==> config.mk <==
export PLATFORM = asap7
export DESIGN_NAME = branch_hazard_forward_unit_flat
export DESIGN_NICKNAME = d
export VERILOG_FILES = /design/src/rtl/branch_hazard_forward_unit_if.sv /design/src/rtl/branch_hazard_forward_unit.sv /design/src/flat_wrapper.sv
export SDC_FILE = /design/constraint.sdc
export NUM_CORES = 1
export LEC_CHECK = 0
export BUFFER_PORTS_ARGS = -buffer_cell BUFx2_ASAP7_75t_R
export CORE_MARGIN = 0.75
export CORE_UTILIZATION = 50
export CORNER = BC
export CTS_CLUSTER_SIZE = 40
export DETAILED_ROUTE_END_ITERATION = 7
export PLACE_DENSITY = 0.84
export SLEW_MARGIN = 20
export SYNTH_ARGS = -nofsm -noshare
export SYNTH_HDL_FRONTEND = slang
export SYNTH_SLANG_ARGS = --single-unit
==> constraint.sdc <==
# times in ps, capacitances in fF
create_clock -name clock -period 295 [get_ports clock]
set_clock_uncertainty 20 [all_clocks]
set_input_delay 14.75 -clock clock [delete_from_list [all_inputs] [get_ports clock]]
set_output_delay 14.75 -clock clock [all_outputs]
set_load 3 [all_outputs]
==> src/rtl/branch_hazard_forward_unit_if.sv <==
// Bundle between the ID-stage branch logic and the branch hazard/forward unit.
// The pipeline side is the master; the hazard unit is the slave.
interface branch_hazard_forward_unit_if #(
  parameter int AW      = 5,
  parameter int NUM_SRC = 2,
  parameter int CNT_W   = 16
);
  logic                   br_valid;
  logic [NUM_SRC*AW-1:0]  br_src;
  logic [AW-1:0]          idex_rd;
  logic                   idex_regwrite;
  logic                   idex_memread;
  logic [AW-1:0]          exmem_rd;
  logic                   exmem_regwrite;
  logic                   exmem_memread;
  logic [AW-1:0]          memwb_rd;
  logic                   memwb_regwrite;
  logic [2*NUM_SRC-1:0]   fwd_sel;
  logic                   stall;
  logic [CNT_W-1:0]       stall_cycles;

  modport master (
    output br_valid, br_src,
    output idex_rd, idex_regwrite, idex_memread,
    output exmem_rd, exmem_regwrite, exmem_memread,
    output memwb_rd, memwb_regwrite,
    input  fwd_sel, stall, stall_cycles
  );

  modport slave (
    input  br_valid, br_src,
    input  idex_rd, idex_regwrite, idex_memread,
    input  exmem_rd, exmem_regwrite, exmem_memread,
    input  memwb_rd, memwb_regwrite,
    output fwd_sel, stall, stall_cycles
  );
endinterface

==> src/rtl/branch_hazard_forward_unit.sv <==
// ID-stage branch operand forwarding selects, load/ALU stall FSM and a
// saturating stall-cycle counter.
//
// state | meaning
// IDLE  | stall follows the live hazard cost (0 or 1 cycle needed)
// HOLD  | second stall cycle of a load-use hazard, inputs ignored
module branch_hazard_forward_unit #(
  parameter int AW      = 5,
  parameter int NUM_SRC = 2,
  parameter int CNT_W   = 16
) (
  input logic                           clock,
  input logic                           reset,
  branch_hazard_forward_unit_if.slave   bus
);

  typedef enum logic {IDLE, HOLD} state_t;

  state_t               state_q, state_d;
  logic [1:0]           rem_q, rem_d;
  logic [CNT_W-1:0]     cnt_q, cnt_d;

  logic [2*NUM_SRC-1:0] fwd_raw;
  logic [1:0]           need;
  logic [AW-1:0]        src_v;
  logic                 hit_idex, hit_exmem, hit_memwb;
  logic [1:0]           cost_v;
  logic                 stall_int;

  always_comb begin
    fwd_raw   = '0;
    need      = 2'd0;
    src_v     = '0;
    hit_idex  = 1'b0;
    hit_exmem = 1'b0;
    hit_memwb = 1'b0;
    cost_v    = 2'd0;
    for (int s = 0; s < NUM_SRC; s++) begin
      src_v     = bus.br_src[s*AW +: AW];
      hit_idex  = bus.idex_regwrite  && (bus.idex_rd  != '0) && (bus.idex_rd  == src_v);
      hit_exmem = bus.exmem_regwrite && (bus.exmem_rd != '0) && (bus.exmem_rd == src_v);
      hit_memwb = bus.memwb_regwrite && (bus.memwb_rd != '0) && (bus.memwb_rd == src_v);

      // A load in EX/MEM has no data yet, so it falls through to MEM/WB here;
      // the stall logic below keeps that select from ever being used.
      if (hit_exmem && !bus.exmem_memread)
        fwd_raw[2*s +: 2] = 2'b10;
      else if (hit_memwb)
        fwd_raw[2*s +: 2] = 2'b01;
      else
        fwd_raw[2*s +: 2] = 2'b00;

      if (hit_idex && bus.idex_memread)
        cost_v = 2'd2;
      else if (hit_idex)
        cost_v = 2'd1;
      else if (hit_exmem && bus.exmem_memread)
        cost_v = 2'd1;
      else
        cost_v = 2'd0;

      if (bus.br_valid && (cost_v > need))
        need = cost_v;
    end
  end

  always_comb begin
    state_d = state_q;
    rem_d   = rem_q;
    case (state_q)
      IDLE: begin
        if (need == 2'd2) begin
          rem_d   = 2'd1;
          state_d = HOLD;
        end
      end
      HOLD: begin
        rem_d = rem_q - 2'd1;
        if (rem_q == 2'd1) begin
          rem_d   = 2'd0;
          state_d = IDLE;
        end
      end
      default: begin
        state_d = IDLE;
        rem_d   = 2'd0;
      end
    endcase
  end

  always_comb begin
    stall_int = 1'b0;
    if (!reset)
      stall_int = (state_q == HOLD) || (need != 2'd0);
  end

  always_comb begin
    cnt_d = cnt_q;
    if (stall_int && (cnt_q != {CNT_W{1'b1}}))
      cnt_d = cnt_q + {{(CNT_W-1){1'b0}}, 1'b1};
  end

  always_ff @(posedge clock) begin
    if (reset) begin
      state_q <= IDLE;
      rem_q   <= 2'd0;
      cnt_q   <= '0;
    end else begin
      state_q <= state_d;
      rem_q   <= rem_d;
      cnt_q   <= cnt_d;
    end
  end

  assign bus.stall        = stall_int;
  assign bus.fwd_sel      = (reset || stall_int || !bus.br_valid) ? '0 : fwd_raw;
  assign bus.stall_cycles = cnt_q;

endmodule

==> src/flat_wrapper.sv <==
// flat-port wrapper written by rule: the top's interface ports become plain ports
module branch_hazard_forward_unit_flat 
#(
  parameter int AW      = 5,
  parameter int NUM_SRC = 2,
  parameter int CNT_W   = 16
)
  (clock, reset, bus_br_valid, bus_br_src, bus_idex_rd, bus_idex_regwrite, bus_idex_memread, bus_exmem_rd, bus_exmem_regwrite, bus_exmem_memread, bus_memwb_rd, bus_memwb_regwrite, bus_fwd_sel, bus_stall, bus_stall_cycles);
  branch_hazard_forward_unit_if #(.AW(AW), .NUM_SRC(NUM_SRC), .CNT_W(CNT_W)) bus_i ();
  input logic clock;
  input logic reset;
  input wire logic [$bits(bus_i.br_valid)-1:0] bus_br_valid;
  input wire logic [$bits(bus_i.br_src)-1:0] bus_br_src;
  input wire logic [$bits(bus_i.idex_rd)-1:0] bus_idex_rd;
  input wire logic [$bits(bus_i.idex_regwrite)-1:0] bus_idex_regwrite;
  input wire logic [$bits(bus_i.idex_memread)-1:0] bus_idex_memread;
  input wire logic [$bits(bus_i.exmem_rd)-1:0] bus_exmem_rd;
  input wire logic [$bits(bus_i.exmem_regwrite)-1:0] bus_exmem_regwrite;
  input wire logic [$bits(bus_i.exmem_memread)-1:0] bus_exmem_memread;
  input wire logic [$bits(bus_i.memwb_rd)-1:0] bus_memwb_rd;
  input wire logic [$bits(bus_i.memwb_regwrite)-1:0] bus_memwb_regwrite;
  output wire logic [$bits(bus_i.fwd_sel)-1:0] bus_fwd_sel;
  output wire logic [$bits(bus_i.stall)-1:0] bus_stall;
  output wire logic [$bits(bus_i.stall_cycles)-1:0] bus_stall_cycles;
  assign bus_i.br_valid = bus_br_valid;
  assign bus_i.br_src = bus_br_src;
  assign bus_i.idex_rd = bus_idex_rd;
  assign bus_i.idex_regwrite = bus_idex_regwrite;
  assign bus_i.idex_memread = bus_idex_memread;
  assign bus_i.exmem_rd = bus_exmem_rd;
  assign bus_i.exmem_regwrite = bus_exmem_regwrite;
  assign bus_i.exmem_memread = bus_exmem_memread;
  assign bus_i.memwb_rd = bus_memwb_rd;
  assign bus_i.memwb_regwrite = bus_memwb_regwrite;
  assign bus_fwd_sel = bus_i.fwd_sel;
  assign bus_stall = bus_i.stall;
  assign bus_stall_cycles = bus_i.stall_cycles;
  branch_hazard_forward_unit #(.AW(AW), .NUM_SRC(NUM_SRC), .CNT_W(CNT_W)) u_core (.clock(clock), .reset(reset), .bus(bus_i));
endmodule
==> Word level (Yosys, flattened, before mapping) <==
Cells that the tools add are included.
{ "word_totals": {"elab_cells": 65, "regBits": 19, "output_inout_bits": 21} }
{ "classes": {"magnitude_cmp": 2, "n_reduce_logical": 27, "n_mux": 20, "n_addsub": 2, "n_eq_ne": 10, "bitwise_logic": 1} }
{ "op_table": {"columns": ["operator", "count"], "rows": [
  ["$eq 5x5->1", 6],
  ["$mux 2", 10],
  ["$logic_and 1x1->1", 18],
  ["$add 16x1->16 const B", 1],
  ["$ne 16x16->1 const B", 1],
  ["$reduce_bool 5->1", 3],
  ["$mux 1", 7],
  ["$mux 4", 1],
  ["$pmux 2 s2", 1],
  ["$logic_or 1x1->1", 3],
  ["$eq 2x1->1 const B", 1],
  ["$eq 2x2->1 const B", 1],
  ["$gt 2x1->1 const B", 1],
  ["$gt 2x2->1", 1],
  ["$logic_not 1->1", 2],
  ["$ne 2x1->1 const B", 1],
  ["$pmux 1 s2", 1],
  ["$reduce_bool 2->1", 1],
  ["$sub 2x1->2 const B", 1],
  ["$not 1->1", 1]
]} }

==> Depth between registers and ports, before layout <==
Gate-level depths: netlist of run 1.
{ "depth": {"ltp_word": 19, "ltp_mapped": 8, "depth_no_buf": 7} }

==> Worst setup path before layout of run 1 <==
OpenSTA, ideal clock, no wires.
{ "synth_timing": {"path_kind": "register to register", "startpoint": "reg u_core.cnt_q[0] (netlist: u_core.bus.stall_cycles[0])", "endpoint": "reg u_core.cnt_q[12] (netlist: u_core.bus.stall_cycles[12])", "arrival_ps": 221.2, "n_path_buf": 2, "path_slack_ps": 38.6, "stages_incl_launch_ff": 8, "path_cell_list": "DFFHQNx1 -> OR4x1 -> OR3x1 -> BUFx4f -> OR3x1 -> BUFx2 -> NAND2x1 -> OA211x2"} }
{ "synth_between": {"elab_chain_len": 2, "elab_cells_between_ends": 3, "classes_between": "1 x add/sub; 1 x eq/ne; 1 x reduce/logical"} }
{ "synth_rtl": {"columns": ["element", "line_no", "text"], "rows": [
  ["start, declared", "branch_hazard_forward_unit.sv:21", "logic [CNT_W-1:0] cnt_q, cnt_d;"],
  ["start signal, assigned", "branch_hazard_forward_unit.sv:111", "cnt_q <= cnt_d;"],
  ["parallel branches: the longest is 2 deep, another holds $add 16x1->16", null, null]
]} }
Parallel ways; which one is timed is not known.
A chain may end at the register's enable or synchronous reset.

==> Final worst setup path of run 1 <==
{ "layout_timing": {"startpoint": "reg u_core.cnt_q[0] (netlist: u_core.bus.stall_cycles[0])", "endpoint": "reg u_core.cnt_q[8] (netlist: u_core.bus.stall_cycles[8])"} }
The elaborated chain is that of the path after synthesis.

==> run summary, run 1 <==
total gr overflow: 0
HP Class: in -> reg
Post-CTS Setup Inserts: 0
M3 Track Usage GR: 0.171
Total Nets Final: 282
Slew @ Worst Pin: 64.0 ps
most frequent cells after synthesis: XNOR2x2 (30), INVx1 (20), DFFHQNx1 (19)
ant diodes: 0
FFs w/ async S/R, synth: 0
cell count after placement: 291
Crit Path Category: reg -> reg
total track usage: 0.0874
pin count of the biggest net entering global routing: 18
most common cell in the synthesized netlist: XNOR2x2
CTS tree: built
VDD IR max: 0.00164 V
Adder-Cell Fraction of Synth Area: 0
category of the worst setup path launch point: register
post-DP HPWL: 396 um
Worst-Skew Late Latency: 34 ps
Final Hold Viols: 0
vias in the first global route: 1892
maxcap violations: 0
fmax: 3940 MHz
PortBufs: 53
Compound-Gate Fraction of Synth Area: 0.185
sw frac: 0.281
M4 Track Usage GR: 0.0340
Vias: 1942
register area share after synthesis: 0.225
RSZ-0062 raised after global routing: no
Layout area overhead: 22.3%
M2 Use GR: 0.186
gpl congestion: 0.548
first-pass GRT wire length: 790 um
sequential share of power: 0.462
CP required: 302 ps
H-tree levels: 1
ys flop type: DFFHQNx1
PwrDens: 7220 nW/um^2
leading area contributor after synthesis: DFFHQNx1
top-level port count: 54
Final Cell Area: 30.1 um^2
Layout Cells excl Fill: 298
total power: 0.218 mW
cts bufs inserted: 3
share of cells above drive strength 1: 0.520
final max-slew violation count: 0
type of destination of the critical path: register
Routed Antenna Nets: 0
Yosys top cell area share: 0.225
main combinational cell family by area after synthesis: simple AND/OR/NAND/NOR gates
GRT busiest layer: M2
Slew HR: 0.800
post-synthesis simple-gate area fraction: 0.323
final period utilization: 0.860
Cell Area, Placed: 29.6 um^2
starting density of the core: 0.524
drt total wl: 476 um
clock-pin slew of the registers on the worst-case setup and hold paths: 23 ps
final setup vio count: 0
XOR/XNOR Fraction of Synth Area: 0.202
Netlist cell types: 36
post-cts sizing count: 0
CP Max Fanout: 11
chip width: 8.52 um
Critical Path AT: 261 ps
post-synth net total: 223
syn_area_per_cell: 0.130 um^2
Area contributors post-synth: DFFHQNx1 (22%), XNOR2x2 (20%), NOR2x1 (4.6%), OR3x1 (3.9%), INVx1 (3.6%)
Rows: 25
Leak: 19.7 nW
routed length per placed instance: 1.60 um
clock power share: 0.223
drt first-iter violations: 15
DR vias/cell: 6.52
Clock Path Buffers: 2
Core Region: 47.0 um^2
Seq cells post-synth: 19
clk root buf: BUFx2
outcome: completed
Netlist Area Pre-Place: 24.6 um^2
Die H: 8.52 um
hold slack: 1.80 ps
crit path time final: 254 ps
Pint: 0.156 mW
clock sinks: 19
Synth Warn #: 1
gate count of the mapped netlist: 190
1st-pass router iterations: 3
Logic pwr share: 0.314
final setup TNS: 0 ps
P_sw: 0.0611 mW
Die Area: 72.5 um^2
number of remaining DRC errors: 0
-- metrics by stage --
stage          worst slack [ps]  utilization
2_1_floorplan              38.6            -
3_3_place_gp               40.8        0.630
3_5_place_dp               38.7        0.630
4_1_cts                    41.3        0.641
5_1_grt                    31.3        0.641
6_report                   41.3        0.641
-- flip-flops by register name, summed over array words and instances (netlist names) --
signal / cells
u_core.rem_q: 2
u_core.state_q: 1
u_core.bus.stall_cycles: 16
-- power by group through the flow --
| stage | combinational (mW) | clock, mW | sequential (mW) |
|---|---|---|---|
| floorplan | 0.0479 | 0 | 0.104 |
| global placement | 0.0671 | 0 | 0.105 |
| detailed placement | 0.0676 | 0 | 0.105 |
| CTS | 0.0685 | 0.0494 | 0.101 |
| global route | 0.0712 | 0.0525 | 0.101 |
| finish | 0.0684 | 0.0486 | 0.101 |
-- per-layer routing --
layer	wire, um	part of all wire
M2	177	0.37
M7	0	0
M5	24	0.050
M3	223	0.47
M4	52	0.11
M6	0	0
-- worst paths after layout --
check	start	to	slack, ps	cells after the start
setup reg to reg	u_core.bus.stall_cycles[0]$_SDFFE_PP0P_	u_core.bus.stall_cycles[8]$_SDFFE_PP0P_	41	5
hold reg to reg	u_core.bus.stall_cycles[6]$_SDFFE_PP0P_	u_core.bus.stall_cycles[6]$_SDFFE_PP0P_	19	1
setup / recovery	u_core.bus.stall_cycles[0]$_SDFFE_PP0P_	u_core.bus.stall_cycles[8]$_SDFFE_PP0P_	41	5
hold / removal	reset	u_core.bus.stall_cycles[0]$_SDFFE_PP0P_	2	4
-- worst max-delay path, stage by stage, from the launching register on --
cell and delay (ps):
DFFHQNx1 51, OR4x1 44, OR3x1 28, OR3x1 44, NAND2x1 32, OA211x2 26
-- layout by cell type (no fill, tap or decap), types with 6 or more instances in the layout --
master	instances
XNOR2x2	30
BUFx2	60
OR2x2	9
AND3x1	6
AO21x1	9
OR3x1	11
NOR2x1	13
DFFHQNx1	19
AND5x1	6
AND4x1	6
INVx1	20
-- logic make-up (layout without fill, tap and decap cells) --
group | Yosys count | count (layout)
simple gates | 77 | 77
compound gates | 36 | 36
xor+xnor | 31 | 31
buf+inv | 27 | 85
flops | 19 | 19
-- what timing repair did --
action,4_1_cts,5_1_grt
hold endpoints to repair,6,0
endpoints found under the setup margin,0,0
hold buffers,3,0
-- layout make-up --
cell class | instances | area, um^2
multi-input combinational | 144 | 17.5
fill | 243 | 16.9
sequential | 19 | 5.54
timing repair buffer | 59 | 4.34
tap | 50 | 1.46
inverter | 22 | 1.02
clock buffer | 4 | 0.292
Note: power is estimated with default switching activity, not from simulation.
==> inputs of run 2 (changes only) <==
Settings changed: CORE_MARGIN 0.75 to default.
==> run 2 against run 1 <==
  * Sequential power hardly changed
  * Core utilization is 0.34 points higher
  * Non-clock buffer count stayed put
  * Global-route usage is 0.86 points lower
  * Maximum frequency is 0.84% lower
  * Largest cell class unchanged
  * Worst hold slack worse by 0.22 ps
  * Die area is 12% higher
  * Power is 9.5% higher
  * Critical path type unchanged
==> run summary, run 2 (synthesis gave the netlist of run 1 again) <==
outcome: completed (unchanged)
total track usage: 0.0788 (was 0.0874)
category of the worst setup path launch point: register (unchanged)
Critical Path Sink: u_core.bus.stall_cycles[8]$_SDFFE_PP0P_ (unchanged)
Worst-Skew Late Latency: 35 ps (was 34 ps)
CP max stage delay: 51 ps (about the same)
CTS tree: built (unchanged)
clk root buf: BUFx2 (unchanged)
Critical-path top delay cell: DFFHQNx1 (unchanged)
clock sinks: 19 (unchanged)
routed length per placed instance: 1.68 um (was 1.60 um)
Cell Area, Placed: 29.6 um^2 (unchanged)
Clock Path Buffers: 2 (unchanged)
Crit Path Category: reg -> reg (unchanged)
pre-CTS setup slack: 39.5 ps (was 38.7 ps)
PwrDens: 7870 nW/um^2 (was 7220 nW/um^2)
VDD IR max: 0.00197 V (was 0.00164 V)
drt first-iter violations: 44 (was 15)
Final Cell Area: 30.3 um^2 (was 30.1 um^2)
R2R setup slack: 39 ps (was 41 ps)
RSZ-0062 raised after global routing: no (unchanged)
Slew @ Worst Pin: 65.9 ps (was 64.0 ps)
PortBufs: 53 (unchanged)
Slew HR: 0.794 (was 0.800)
Filler cells: 239 (was 243)
gpl congestion: 0.527 (was 0.548)
H-tree levels: 1 (unchanged)
crit path time final: 256 ps (was 254 ps)
Layout area overhead: 23.0% (was 22.3%)
total power: 0.238 mW (was 0.218 mW)
HP Class: in -> reg (unchanged)
final period utilization: 0.867 (was 0.860)
vias in the first global route: 1878 (was 1892)
Crit Reg-Reg Startpoint: u_core.bus.stall_cycles[0]$_SDFFE_PP0P_ (unchanged)
1st-pass router iterations: 4 (was 3)
cts bufs inserted: 3 (unchanged)
Die H: 9.02 um (was 8.52 um)
Rows: 25 (unchanged)
starting density of the core: 0.524 (unchanged)
number of remaining DRC errors: 0 (unchanged)
most common cell after layout, fill and taps aside: BUFx2 (unchanged)
CP Max Fanout: 11 (unchanged)
first-pass GRT wire length: 810 um (was 790 um)
final setup vio count: 0 (unchanged)
drt total wl: 501 um (was 476 um)
max reg flops: 16 (unchanged)
post-cts sizing count: 0 (unchanged)
area of the multi-input gates: 17.5 um^2 (unchanged)
final max-slew violation count: 0 (unchanged)
DR vias/cell: 6.62 (was 6.52)
Routed Antenna Nets: 0 (unchanged)
Core Region: 47.0 um^2 (unchanged)
Vias: 1972 (was 1942)
ant diodes: 0 (unchanged)
pin count of the biggest net entering global routing: 18 (unchanged)
post-DP HPWL: 419 um (was 396 um)
critical path startpoint: u_core.bus.stall_cycles[0]$_SDFFE_PP0P_ (unchanged)
total gr overflow: 0 (unchanged)
Worst R2R End: u_core.bus.stall_cycles[8]$_SDFFE_PP0P_ (unchanged)
maxcap violations: 0 (unchanged)
most used cell, CP: OR3x1 (unchanged)
most frequent cells in the layout: BUFx2 (59), XNOR2x2 (30), INVx1 (20) (was BUFx2 (60), XNOR2x2 (30), INVx1 (20))
clock-pin slew of the registers on the worst-case setup and hold paths: 25 ps (was 23 ps)
type of destination of the critical path: register (unchanged)
setup ws final: 39.1 ps (was 41.3 ps)
Register Area: 5.54 um^2 (unchanged)
hold slack: 1.58 ps (was 1.80 ps)
Die Area: 81.3 um^2 (was 72.5 um^2)
crit-path cells: OR4x1, OR3x1, OR3x1, NAND2x1, OA211x2 (unchanged)
share of cells above drive strength 1: 0.520 (unchanged)
Leak: 19.9 nW (was 19.7 nW)
Total Nets Final: 282 (unchanged)
chip width: 9.02 um (was 8.52 um)
top-level port count: 54 (unchanged)
Critical Path AT: 264 ps (was 261 ps)
final setup TNS: 0 ps (unchanged)
Final Hold Viols: 0 (unchanged)
CP required: 303 ps (was 302 ps)
reg2reg path depth: 5 (unchanged)
fmax: 3910 MHz (was 3940 MHz)
==> run 2: cell types whose count changed in the layout (fill, tap and decap cells not counted) <==
cell | previous run | this run
BUFx2 | 60 | 59
BUFx12 | 0 | 1
==> run 2: timing repair <==
item | CTS | global route
setup buffers | 0 | 0
hold buffers | 3 | 0
endpoints found under the hold margin | 8 | 0
==> run 2: cell type report <==
| cell class | instances | area share |
|---|---|---|
| Sequential cell | 19 | 0.183 |
| Multi-Input combinational cell | 144 | 0.577 |
| Tap cell | 50 | 0.0481 |
| Timing Repair Buffer | 59 | 0.143 |
| Clock buffer | 4 | 0.0149 |
| Inverter | 22 | 0.0337 |
==> run 2: worst min-delay path by stage <==
| stage | startpoint | end | slack (ps) | cells past startpoint |
|---|---|---|---|---|
| 2_1_floorplan | reset | u_core.bus.stall_cycles[14]$_SDFFE_PP0P_ | 12 | 2 |
| 6_report | reset | u_core.bus.stall_cycles[2]$_SDFFE_PP0P_ | 2 | 4 |
| 3_5_place_dp | reset | u_core.bus.stall_cycles[14]$_SDFFE_PP0P_ | 17 | 2 |
| 3_3_place_gp | reset | u_core.bus.stall_cycles[14]$_SDFFE_PP0P_ | 17 | 2 |
| 4_1_cts | reset | u_core.bus.stall_cycles[2]$_SDFFE_PP0P_ | 0.1 | 4 |
| 5_1_grt | reset | u_core.bus.stall_cycles[2]$_SDFFE_PP0P_ | 0.7 | 4 |
==> run 2: per-stage QoR <==
stage,instances,utilization
final,298,0.644
after global routing,298,0.644
after CTS,298,0.644
after detailed placement,291,0.630
after global placement,291,0.630
after floorplan,190,-
==> run 2: power by group <==
part           total (mW)  leakage, nW  internal, mW  switching (mW)
combinational      0.0685         16.4        0.0398          0.0287
clock              0.0691        0.359        0.0367          0.0324
sequential          0.101         3.13        0.0985         0.00206
total               0.238         19.9         0.175          0.0631
==> run 2: metal layers <==
metal / GRT usage / share of wire / vias up / routed length [um]
M3: 0.150 / 0.47 / 122 / 237
M1: - / - / 795 / -
M6: 0 / 0 / 0 / 0
M7: 0 / 0 / - / 0
M4: 0.0313 / 0.11 / 31 / 57
M5: 0.0360 / 0.058 / 0 / 29
M2: 0.169 / 0.35 / 1024 / 176
==> run 2: critical path, delay by kind of cell (launching register included) <==
family | cells | cell delay (ps)
AND/OR/NAND/NOR | 4 | 151
AO/OA/AOI/OAI | 1 | 26
flip-flops | 1 | 51
==> inputs of run 3 (changes only) <==
Settings changed: REMOVE_ABC_BUFFERS from default to 1.
==> run 3 against run 2 <==
  * Non-clock buffer count rose by 1
  * Clock power fell by 0.9%
  * Core utilization rose by 0.15 points
  * Die area did not move
  * Combinational power barely moved
  * Global-route usage barely moved
  * Critical path type unchanged
  * Critical endpoint unchanged
==> run summary, run 3 (synthesis gave the netlist of run 1 again) <==
starting density of the core: 0.524 (unchanged)
Slew HR: 0.796 (was 0.794)
category of the worst setup path launch point: register (unchanged)
CP max stage delay: 51 ps (about the same)
first-pass GRT wire length: 820 um (was 810 um)
post-cts sizing count: 0 (unchanged)
chip width: 9.02 um (unchanged)
gpl congestion: 0.517 (was 0.527)
share of cells above drive strength 1: 0.522 (was 0.520)
Layout area overhead: 23.3% (was 23.0%)
vias in the first global route: 1977 (was 1878)
Total Nets Final: 283 (was 282)
maxcap violations: 0 (unchanged)
most common cell after layout, fill and taps aside: BUFx2 (unchanged)
crit path time final: 254 ps (was 256 ps)
Routed Antenna Nets: 0 (unchanged)
clock sinks: 19 (unchanged)
CP Max Fanout: 11 (unchanged)
max reg flops: 16 (unchanged)
DR vias/cell: 6.46 (was 6.62)
Cell Area, Placed: 29.6 um^2 (unchanged)
total gr overflow: 0 (unchanged)
R2R setup slack: 41 ps (was 39 ps)
CP required: 303 ps (about the same)
most used cell, CP: OR3x1 (unchanged)
top-level port count: 54 (unchanged)
family with the most delay on the worst path: simple AND/OR/NAND/NOR gates (unchanged)
final setup vio count: 0 (unchanged)
Vias: 1933 (was 1972)
Clock Path Buffers: 2 (unchanged)
VDD IR max: 0.00307 V (was 0.00197 V)
Core Region: 47.0 um^2 (unchanged)
total track usage: 0.0785 (was 0.0788)
Die H: 9.02 um (unchanged)
final max-slew violation count: 0 (unchanged)
most frequent cells in the layout: BUFx2 (60), XNOR2x2 (30), INVx1 (20) (was BUFx2 (59), XNOR2x2 (30), INVx1 (20))
Crit Path Category: reg -> reg (unchanged)
hold slack: 4.53 ps (was 1.58 ps)
Filler cells: 259 (was 239)
1st-pass router iterations: 2 (was 4)
Die Area: 81.3 um^2 (unchanged)
H-tree levels: 1 (unchanged)
clk root buf: BUFx2 (unchanged)
Critical-path top delay cell: DFFHQNx1 (unchanged)
routed length per placed instance: 1.64 um (was 1.68 um)
HP Class: in -> reg (unchanged)
RSZ-0062 raised after global routing: no (unchanged)
PortBufs: 53 (unchanged)
PwrDens: 7840 nW/um^2 (was 7870 nW/um^2)
Slew @ Worst Pin: 65.4 ps (was 65.9 ps)
fmax: 3930 MHz (was 3910 MHz)
number of remaining DRC errors: 0 (unchanged)
crit-path cells: OR4x1, OR3x1, OR3x1, NAND2x1, OA211x2 (unchanged)
Leak: 19.9 nW (about the same)
pin count of the biggest net entering global routing: 18 (unchanged)
Rows: 25 (unchanged)
outcome: completed (unchanged)
Bufs and invs on worst path: 0 (unchanged)
cts bufs inserted: 3 (unchanged)
Final Hold Viols: 0 (unchanged)
type of destination of the critical path: register (unchanged)
ant diodes: 0 (unchanged)
clock-pin slew of the registers on the worst-case setup and hold paths: 26 ps (was 25 ps)
Final Cell Area: 30.4 um^2 (was 30.3 um^2)
Worst-Skew Late Latency: 35 ps (about the same)
Critical Path AT: 262 ps (was 264 ps)
drt first-iter violations: 26 (was 44)
CTS tree: built (unchanged)
post-DP HPWL: 409 um (was 419 um)
drt total wl: 489 um (was 501 um)
final period utilization: 0.862 (was 0.867)
final setup TNS: 0 ps (unchanged)
## run 3: metrics by stage
step	utilization	instances	worst slack, ps	power [mW]
after floorplan	-	185	27.9	0.150
after global placement	0.630	291	42.4	0.172
after detailed placement	0.630	291	39.0	0.172
after CTS	0.646	299	42.0	0.238
after global routing	0.646	299	33.5	0.244
final	0.646	299	40.8	0.238
## run 3: layout make-up
| cell class | instances | area, um^2 | share of cell area |
|---|---|---|---|
| flip-flops and latches | 19 | 5.54 | 0.183 |
| repair buffers | 60 | 4.42 | 0.146 |
| clock buffers | 4 | 0.452 | 0.0149 |
| well taps | 50 | 1.46 | 0.0480 |
| multi-input cells | 144 | 17.5 | 0.575 |
| inverters | 22 | 1.02 | 0.0336 |
## run 3: power breakdown
part	internal [mW]	total (mW)	switching [mW]
registers	0.0985	0.101	0.00217
clock network	0.0367	0.0685	0.0318
logic	0.0400	0.0688	0.0287
## run 3: worst register-to-register path: stages, from the launching register on
cell	delay, ps
DFFHQNx1	51
OR4x1	45
OR3x1	29
OR3x1	44
NAND2x1	33
OA211x2	26
## run 3: per-layer routing
metal | vias to the layer above | routed length, um | global-route usage
M4 | 28 | 50 | 0.0323
M1 | 797 | - | -
M7 | - | 0 | 0
M3 | 106 | 234 | 0.158
M5 | 0 | 26 | 0.0338
M2 | 1002 | 178 | 0.158
M6 | 0 | 0 | 0
## run 3: final timing paths
check | start | to | depth (start not counted)
max | u_core.bus.stall_cycles[0]$_SDFFE_PP0P_ | u_core.bus.stall_cycles[8]$_SDFFE_PP0P_ | 5
min | bus_idex_memread | u_core.rem_q[1]$_SDFFE_PP0P_ | 5
max reg2reg | u_core.bus.stall_cycles[0]$_SDFFE_PP0P_ | u_core.bus.stall_cycles[8]$_SDFFE_PP0P_ | 5
min reg2reg | u_core.bus.stall_cycles[6]$_SDFFE_PP0P_ | u_core.bus.stall_cycles[6]$_SDFFE_PP0P_ | 1
## run 3: timing repair
item,4_1_cts,5_1_grt
hold buffers,4,0
hold endpoints to repair,8,0
setup buffers,0,0
